--- src/rtl/dbus_sram_ctrl.sv ---
`default_nettype none
// ============================================================================
// Module   : dbus_sram_ctrl
// Purpose  : LSU data-bus slave driving a single-port 1-cycle synchronous SRAM
// Revision : 1.0 - initial release
// ============================================================================
module dbus_sram_ctrl #(
  parameter int MEM_AW      = 12,
  parameter int WAIT_STATES = 0
) (
  input  logic              clk,
  input  logic              rst_n,
  input  logic [31:0]       lsu_addr_i,
  input  logic              lsu_ld_req_i,
  input  logic              lsu_st_req_i,
  input  logic [1:0]        lsu_st_ops_i,
  input  logic [31:0]       lsu_w_data_i,
  input  logic              lsu_flush_i,
  output logic [31:0]       dbus_r_data_o,
  output logic              dbus_ack_o,
  output logic              dbus_err_o,
  output logic              mem_req_o,
  output logic              mem_we_o,
  output logic [3:0]        mem_be_o,
  output logic [MEM_AW-1:0] mem_addr_o,
  output logic [31:0]       mem_w_data_o,
  input  logic [31:0]       mem_r_data_i
);

  typedef enum logic [1:0] {
    ST_IDLE = 2'd0,
    ST_WAIT = 2'd1,
    ST_RESP = 2'd2
  } state_e;

  localparam logic [3:0] WS_INIT = 4'(WAIT_STATES);

  state_e      state_q, state_d;
  logic [3:0]  cnt_q, cnt_d;

  logic        is_st;
  logic        accept;
  logic        fault;
  logic        issue;
  logic        st_fault;
  logic        wait_ack;
  logic        resp_ack;
  logic [3:0]  st_be;
  logic [31:0] st_data;
  logic [31:0] addr_hi;

  assign is_st   = lsu_st_req_i;
  assign addr_hi = lsu_addr_i >> (MEM_AW + 2);

  // Store lane steering: narrow data is replicated so the byte enables pick the lane.
  always_comb begin
    st_be    = 4'b0000;
    st_data  = lsu_w_data_i;
    st_fault = 1'b0;
    case (lsu_st_ops_i)
      2'b01: begin
        st_be   = 4'b0001 << lsu_addr_i[1:0];
        st_data = {4{lsu_w_data_i[7:0]}};
      end
      2'b10: begin
        st_be    = lsu_addr_i[1] ? 4'b1100 : 4'b0011;
        st_data  = {2{lsu_w_data_i[15:0]}};
        st_fault = lsu_addr_i[0];
      end
      2'b11: begin
        st_be    = 4'b1111;
        st_fault = (lsu_addr_i[1:0] != 2'b00);
      end
      default: st_fault = 1'b1;
    endcase
  end

  assign fault  = (addr_hi != 32'd0) | (is_st & st_fault);
  assign accept = rst_n & (state_q == ST_IDLE) & (lsu_ld_req_i | lsu_st_req_i) & ~lsu_flush_i;
  assign issue  = accept & ~fault;

  assign mem_req_o    = issue;
  assign mem_we_o     = issue & is_st;
  assign mem_be_o     = issue ? (is_st ? st_be : 4'b1111) : 4'b0000;
  assign mem_addr_o   = issue ? lsu_addr_i[MEM_AW+1:2] : '0;
  assign mem_w_data_o = (issue & is_st) ? st_data : 32'd0;

  assign wait_ack      = (state_q == ST_WAIT) & (cnt_q == 4'd0) & ~lsu_flush_i;
  assign resp_ack      = (state_q == ST_RESP) & ~lsu_flush_i;
  assign dbus_ack_o    = wait_ack | resp_ack;
  assign dbus_err_o    = resp_ack;
  assign dbus_r_data_o = wait_ack ? mem_r_data_i : 32'd0;

  // The counter free-runs down to zero, so a flushed access keeps counting harmlessly.
  always_comb begin
    state_d = state_q;
    cnt_d   = (cnt_q != 4'd0) ? cnt_q - 4'd1 : cnt_q;
    case (state_q)
      ST_IDLE: begin
        if (accept) begin
          if (fault) begin
            state_d = ST_RESP;
          end else begin
            state_d = ST_WAIT;
            cnt_d   = WS_INIT;
          end
        end
      end
      ST_WAIT: begin
        if (lsu_flush_i || (cnt_q == 4'd0)) state_d = ST_IDLE;
      end
      ST_RESP: state_d = ST_IDLE;
      default: state_d = ST_IDLE;
    endcase
  end

  always_ff @(posedge clk or negedge rst_n) begin
    if (!rst_n) begin
      state_q <= ST_IDLE;
      cnt_q   <= 4'd0;
    end else begin
      state_q <= state_d;
      cnt_q   <= cnt_d;
    end
  end

endmodule
`default_nettype wire

--- config.mk ---
export PLATFORM = ihp-sg13g2
export DESIGN_NAME = dbus_sram_ctrl
export DESIGN_NICKNAME = d
export VERILOG_FILES = /design/src/rtl/dbus_sram_ctrl.sv
export SDC_FILE = /design/constraint.sdc
export NUM_CORES = 1
export LEC_CHECK = 0
export BUFFER_PORTS_ARGS = -buffer_cell sg13g2_buf_4
export CORE_ASPECT_RATIO = 1.5
export CORE_UTILIZATION = 34
export CTS_BUF_LIST = sg13g2_buf_4
export DETAILED_ROUTE_END_ITERATION = 8
export GPL_ROUTABILITY_DRIVEN = 0
export PLACE_DENSITY = 0.83
export SLEW_MARGIN = 25
export SYNTH_ARGS = -nofsm -noshare
export SYNTH_HDL_FRONTEND = slang
export SYNTH_SLANG_ARGS = --single-unit
export TNS_END_PERCENT = 50
--- constraint.sdc ---
create_clock -name clk -period 0.93 [get_ports clk]
set_input_delay 0.0465 -clock clk [delete_from_list [all_inputs] [get_ports clk]]
set_output_delay 0.0465 -clock clk [all_outputs]
set_load 0.01 [all_outputs]
==> reports/results.ini, run 1 <==
[status]
outcome = complete, but fails checks
violations = negative setup slack

[synthesis]
synth_fp_nets = 312
yosysMostFrequentCell = and2_1
ys_seq_area_share_pct = 11.5
syn_area_per_cell_um2 = 12.2
synthTopCellsByArea = and2_1 (18%), mux2_1 (17%), and3_1 (16%)
synth_top_area_share_pct = 17.7
synth_common_cells = and2_1 (50), and3_1 (33), mux2_1 (24)
ys_types = 25
yosysTopAreaCell = and2_1
synth_ff_type = dfrbpq_1
ys.warnings.count = 1
synthCells = 209
ys_ff_latch = 6
netlist_area_um2 = 2560

[sta]
hold_viol = 0
holdWs_ps = 143
slew_headroom_pct = 91.6
drv_fanout = 0
setup_viol = 87
skew_ps = 0.665
rsz0062_at_grt = true
tightest_slew_ps = 211
finalCriticalPeriod_ps = 1220
finalSetupTns_ps = -20390
max_freq_mhz = 820
period_share_pct = 131
drv_slew = 0
timing.final.ws_setup_ps = -290

[drt]
wire_per_inst_um = 27.3
firstDrtPassIters = 4
wl_metal3_um = 4500
routed_wl_um = 11900
first_iter_violations = 116
num_vias = 2175
wl_metal4_um = 215
via_per_inst = 5.00
metal2_length_um = 7120
ant_nets = 0
top_layer = Metal5
drc = 0

[pwr]
p_clk_share_pct = 14.8
p_leak_nw = 159
internal_power_mw = 0.919
p_sw_mw = 0.296
p_sw_share_pct = 24.4
power_frac_comb_pct = 50.1
irDropWorstVdd_mv = 2.12
power.density_nw_per_um2 = 209
power_frac_seq_pct = 35.1

[global_routing]
grt_pass1_vias = 2209
grt_max_degree = 9
grtUsageTotal_pct = 10.5
grt_pass1_wl_um = 16900
antenna_found_initial = 0
overflow = 0

[floorplanning]
die-width_um = 106
core_um2 = 7150
rows = 27
io_pins = 187
initial_utilization_pct = 35.7
taps = 0
die_h_um = 141
dieArea_um2 = 14900

[clock_tree]
cts_tree = done
insertion_delay_ps = 160
cts.path.max_buffers = 2
cts-buffers-inserted = 3
holdBufCountCts = 0
clkSinkCount = 6
cts_htree_levels = 1
clk_pin_slew_ps = 30
cts_root_buf = buf_4

[cells_and_area]
multi_input_comb_area_um2 = 1970
fillers = 314
areaGrowthSynthToFinish_pct = 128
seq_area_um2 = 296
final_layout_size_suffix_gt1_share_pct = 50.1
nets = 540
diodes = 0

[critical_path]
endpoint = mem_addr_o[2]
crit_start = state_q[1]$_DFFE_PN0P_
r2r_end = state_q[0]$_DFFE_PN0P_
crit_path_max_fanout = 8
arrival_ps = 1170
timing.critical_path.to_type = primary output
required_ps = 880
worstRegToRegCells = 7
critPathKind = reg -> out
startpoint_type = flip-flop
rr_startpoint = state_q[1]$_DFFE_PN0P_
rrSetupSlack_ps = -100

[place]
dp_hpwl_um = 10700
post-place-ws_ps = -246
io_buffer_count = 186

[worst_hold_path]
hp-class = in -> reg

[job]
drv_cap = 0

-- how the worst min path moves through the flow --
stage	depth (start not counted)	end	slack, ps	start
floorplan	1	dbus_err_o	130	lsu_flush_i
global placement	3	dbus_r_data_o[0]	280	mem_r_data_i[0]
detailed placement	3	dbus_r_data_o[15]	280	mem_r_data_i[15]
CTS	4	state_q[1]$_DFFE_PN0P_	140	rst_n
global route	4	state_q[1]$_DFFE_PN0P_	170	rst_n
finish	4	state_q[1]$_DFFE_PN0P_	140	rst_n
-- layout by cell type (no fill, tap or decap), types with 7 or more instances in the layout --
cell,count
and2_1,50
mux2_1,24
buf_2,13
inv_1,7
buf_1,33
buf_4,171
a21oi_1,12
nand2b_1,9
nor2_1,10
o21ai_1,13
buf_8,29
and3_1,32
-- cell families after synthesis --
| group | count (synthesis) | synth area share [%] |
|---|---|---|
| and+or+nand+nor | 124 | 49.0 |
| DFF | 6 | 11.5 |
| xor gates and xnor gates | 2 | 1.14 |
| buffers and inverters | 27 | 11.9 |
| AOI/OAI and AO/OA | 26 | 9.44 |
| muxes | 24 | 17.0 |
-- power by group through the flow --
stage	logic [mW]	clock network (mW)	registers [mW]
2_1_floorplan	0.226	0	0.436
3_5_place_dp	0.599	0	0.423
6_report	0.609	0.180	0.427
3_3_place_gp	0.585	0	0.422
5_1_grt	0.660	0.195	0.430
4_1_cts	0.605	0.184	0.423
-- worst max-delay path: stages, from the launching register on --
cell,delay (ps)
dfrbpq_1,180
nor2_2,60
nand4_1,140
nor4_2,170
buf_8,140
buf_8,80
buf_8,70
and2_1,100
buf_8,80
-- sequential cells by signal, indices dropped and copies added (netlist names) --
register / count
state_q: 2
cnt_q: 4
-- metal layers --
| metal | GRT usage (%) | up-vias |
|---|---|---|
| Metal5 | 0 | - |
| Metal4 | 0.289 | 2 |
| Metal3 | 13.6 | 36 |
| Metal2 | 30.2 | 961 |
| Metal1 | - | 1176 |
-- what timing repair did --
| action | CTS | global route |
|---|---|---|
| resized for setup | 25 | 10 |
| setup endpoints to repair | 88 | 88 |
| hold endpoints to repair | 0 | 0 |
| setup buffers | 2 | 0 |
| pin swaps | 14 | 9 |
-- stage by stage --
| step | cells | utilization [%] | area [um^2] | total power [mW] |
|---|---|---|---|---|
| 2_1_floorplan | 209 | - | 2560 | 0.662 |
| 3_3_place_gp | 430 | 77.2 | 5520 | 1.01 |
| 3_5_place_dp | 430 | 77.2 | 5520 | 1.02 |
| 4_1_cts | 435 | 80.3 | 5740 | 1.21 |
| 5_1_grt | 435 | 81.5 | 5830 | 1.29 |
| 6_report | 435 | 81.5 | 5830 | 1.22 |
-- layout make-up --
cell class,instances,area share (%)
Multi-Input combinational cell,176,33.8
Timing Repair Buffer,243,59.7
Clock buffer,3,0.747
Inverter,7,0.654
Sequential cell,6,5.08
Note: power is estimated with default switching activity, not from simulation.
==> run 2: changes to the inputs <==
--- a/config.mk
+++ b/config.mk
@@ -6,13 +6,14 @@
 export NUM_CORES = 1
 export LEC_CHECK = 0
 export BUFFER_PORTS_ARGS = -buffer_cell sg13g2_buf_4
+export CELL_PAD_IN_SITES_DETAIL_PLACEMENT = 1
+export CELL_PAD_IN_SITES_GLOBAL_PLACEMENT = 2
 export CORE_ASPECT_RATIO = 1.5
-export CORE_UTILIZATION = 34
+export CORE_UTILIZATION = 16
 export CTS_BUF_LIST = sg13g2_buf_4
 export DETAILED_ROUTE_END_ITERATION = 8
 export GPL_ROUTABILITY_DRIVEN = 0
 export PLACE_DENSITY = 0.83
-export SLEW_MARGIN = 25
 export SYNTH_ARGS = -nofsm -noshare
 export SYNTH_HDL_FRONTEND = slang
 export SYNTH_SLANG_ARGS = --single-unit
==> run 2 against run 1 <==
Net effect:
- the run still ends with negative setup slack unresolved
- worst hold slack improved by 3.1 ps
- highest routed layer is now Metal4
- combinational power up 3.9%
- largest cell class unchanged
- power up 2.2%
==> reports/results.ini, run 2 (synthesis results as in run 1) <==
[critical_path]
critPathKind = reg -> out
rr_startpoint = state_q[1]$_DFFE_PN0P_
startpoint_type = flip-flop
required_ps = 880
crit_path_max_fanout = 8
crit_start = state_q[1]$_DFFE_PN0P_
rrSetupSlack_ps = -140
arrival_ps = 1200
timing.critical_path.to_type = primary output

[global_routing]
grt_max_degree = 9
metal4_usage_pct = 0
grtUsageTotal_pct = 6.73
overflow = 0
grt_util_metal3_pct = 7.70
busiest_layer = Metal2
grt_pass1_wl_um = 19200
grt_pass1_vias = 2302
use_metal2_pct = 21.0
antenna_found_initial = 0

[cells_and_area]
areaGrowthSynthToFinish_pct = 142
reg_top3 = cnt_q (4), state_q (2)
nets = 544
top_register = cnt_q
diodes = 0
final_common_cell = buf_4
finalInstanceArea_um2 = 6170
final_cells = 439
layout_common_cells = buf_4 (155), and2_1 (47), buf_8 (44), buf_1 (38), and3_1 (32)
largest_reg_flops = 4
final_layout_size_suffix_gt1_share_pct = 50.6

[sta]
drv_fanout = 0
finalCriticalPeriod_ps = 1250
tightest_slew_ps = 205
max_freq_mhz = 803
skew_ps = 0.148
drv_slew = 0
finalSetupTns_ps = -21080
slew_headroom_pct = 91.8
rsz0062_at_grt = true
setup_viol = 88
timing.final.ws_setup_ps = -315
hold_viol = 0
period_share_pct = 134

[drt]
num_vias = 2122
firstDrtPassIters = 4
drc = 0
first_iter_violations = 92
wire_per_inst_um = 30.3
via_per_inst = 4.83
ant_nets = 0
routed_wl_um = 13300

[worst_hold_path]
min_from = rst_n
hp-class = in -> reg

[place]
place_area_um2 = 5550
place_inst = 431
io_buffer_count = 186
dp_hpwl_um = 12100
post-place-ws_ps = -313

[floorplanning]
taps = 0
rows = 40
die_h_um = 190
core_um2 = 15500
io_pins = 187
dieArea_um2 = 26200
die-width_um = 138
initial_utilization_pct = 16.5

[clock_tree]
holdBufCountCts = 0
cts.path.max_buffers = 2
cts_htree_levels = 1
cts_root_buf = buf_4
clkSinkCount = 6
insertion_delay_ps = 160
clk_pin_slew_ps = 30
cts_tree = done
cts-buffers-inserted = 3

[pwr]
irDropWorstVdd_mv = 4.44
finalPower_mw = 1.24
power.density_nw_per_um2 = 201
p_leak_nw = 621

[status]
violations = negative setup slack
outcome = complete, but fails checks

[job]
drv_cap = 0

==> run 2: critical path, stage by stage (launching register included) <==
cell and delay [ps]:
dfrbpq_2 190, nor2_2 60, nand4_1 140, nor4_2 180
buf_8 160, buf_16 80, and3_1 130, buf_4 100
==> run 2: worst paths after layout <==
path	to	cells past startpoint
max in group asynchronous	cnt_q[3]$_DFF_PN0_	2
min in group asynchronous	state_q[1]$_DFFE_PN0P_	2
min	state_q[1]$_DFFE_PN0P_	4
max	mem_w_data_o[29]	7
max reg2reg	cnt_q[2]$_DFF_PN0_	7
min reg2reg	cnt_q[3]$_DFF_PN0_	2
==> run 2: per-stage QoR <==
stage	hold slack [ps]	utilization (%)
after global placement	285	35.7
after global routing	180	39.8
final	147	39.8
after detailed placement	286	35.7
after CTS	150	39.1
after floorplan	133	-
==> run 2: timing repair <==
action,in CTS,in global routing
pin swaps,22,10
setup buffers,5,0
resized for setup,45,16
setup endpoints to repair,88,88
==> run 2: final cells by class <==
type	count	area (um^2)
multi-input cells	176	1970
inverters	7	38.1
clock buffers	3	43.5
flip-flops and latches	6	299
repair buffers	247	3820
fillers	1154	9360
==> run 2: report_power, final <==
group          switching (mW)  total (mW)  internal, mW
clock network          0.0578       0.176         0.117
logic                   0.231       0.633         0.402
registers              0.0157       0.434         0.418
==> run 2: routing by layer <==
metal | wire (um) | part of all wire [%] | up-vias
Metal5 | 0 | 0 | -
Metal4 | 142 | 1.1 | 0
Metal3 | 4270 | 32 | 11
Metal2 | 8890 | 67 | 929
Metal1 | - | - | 1182
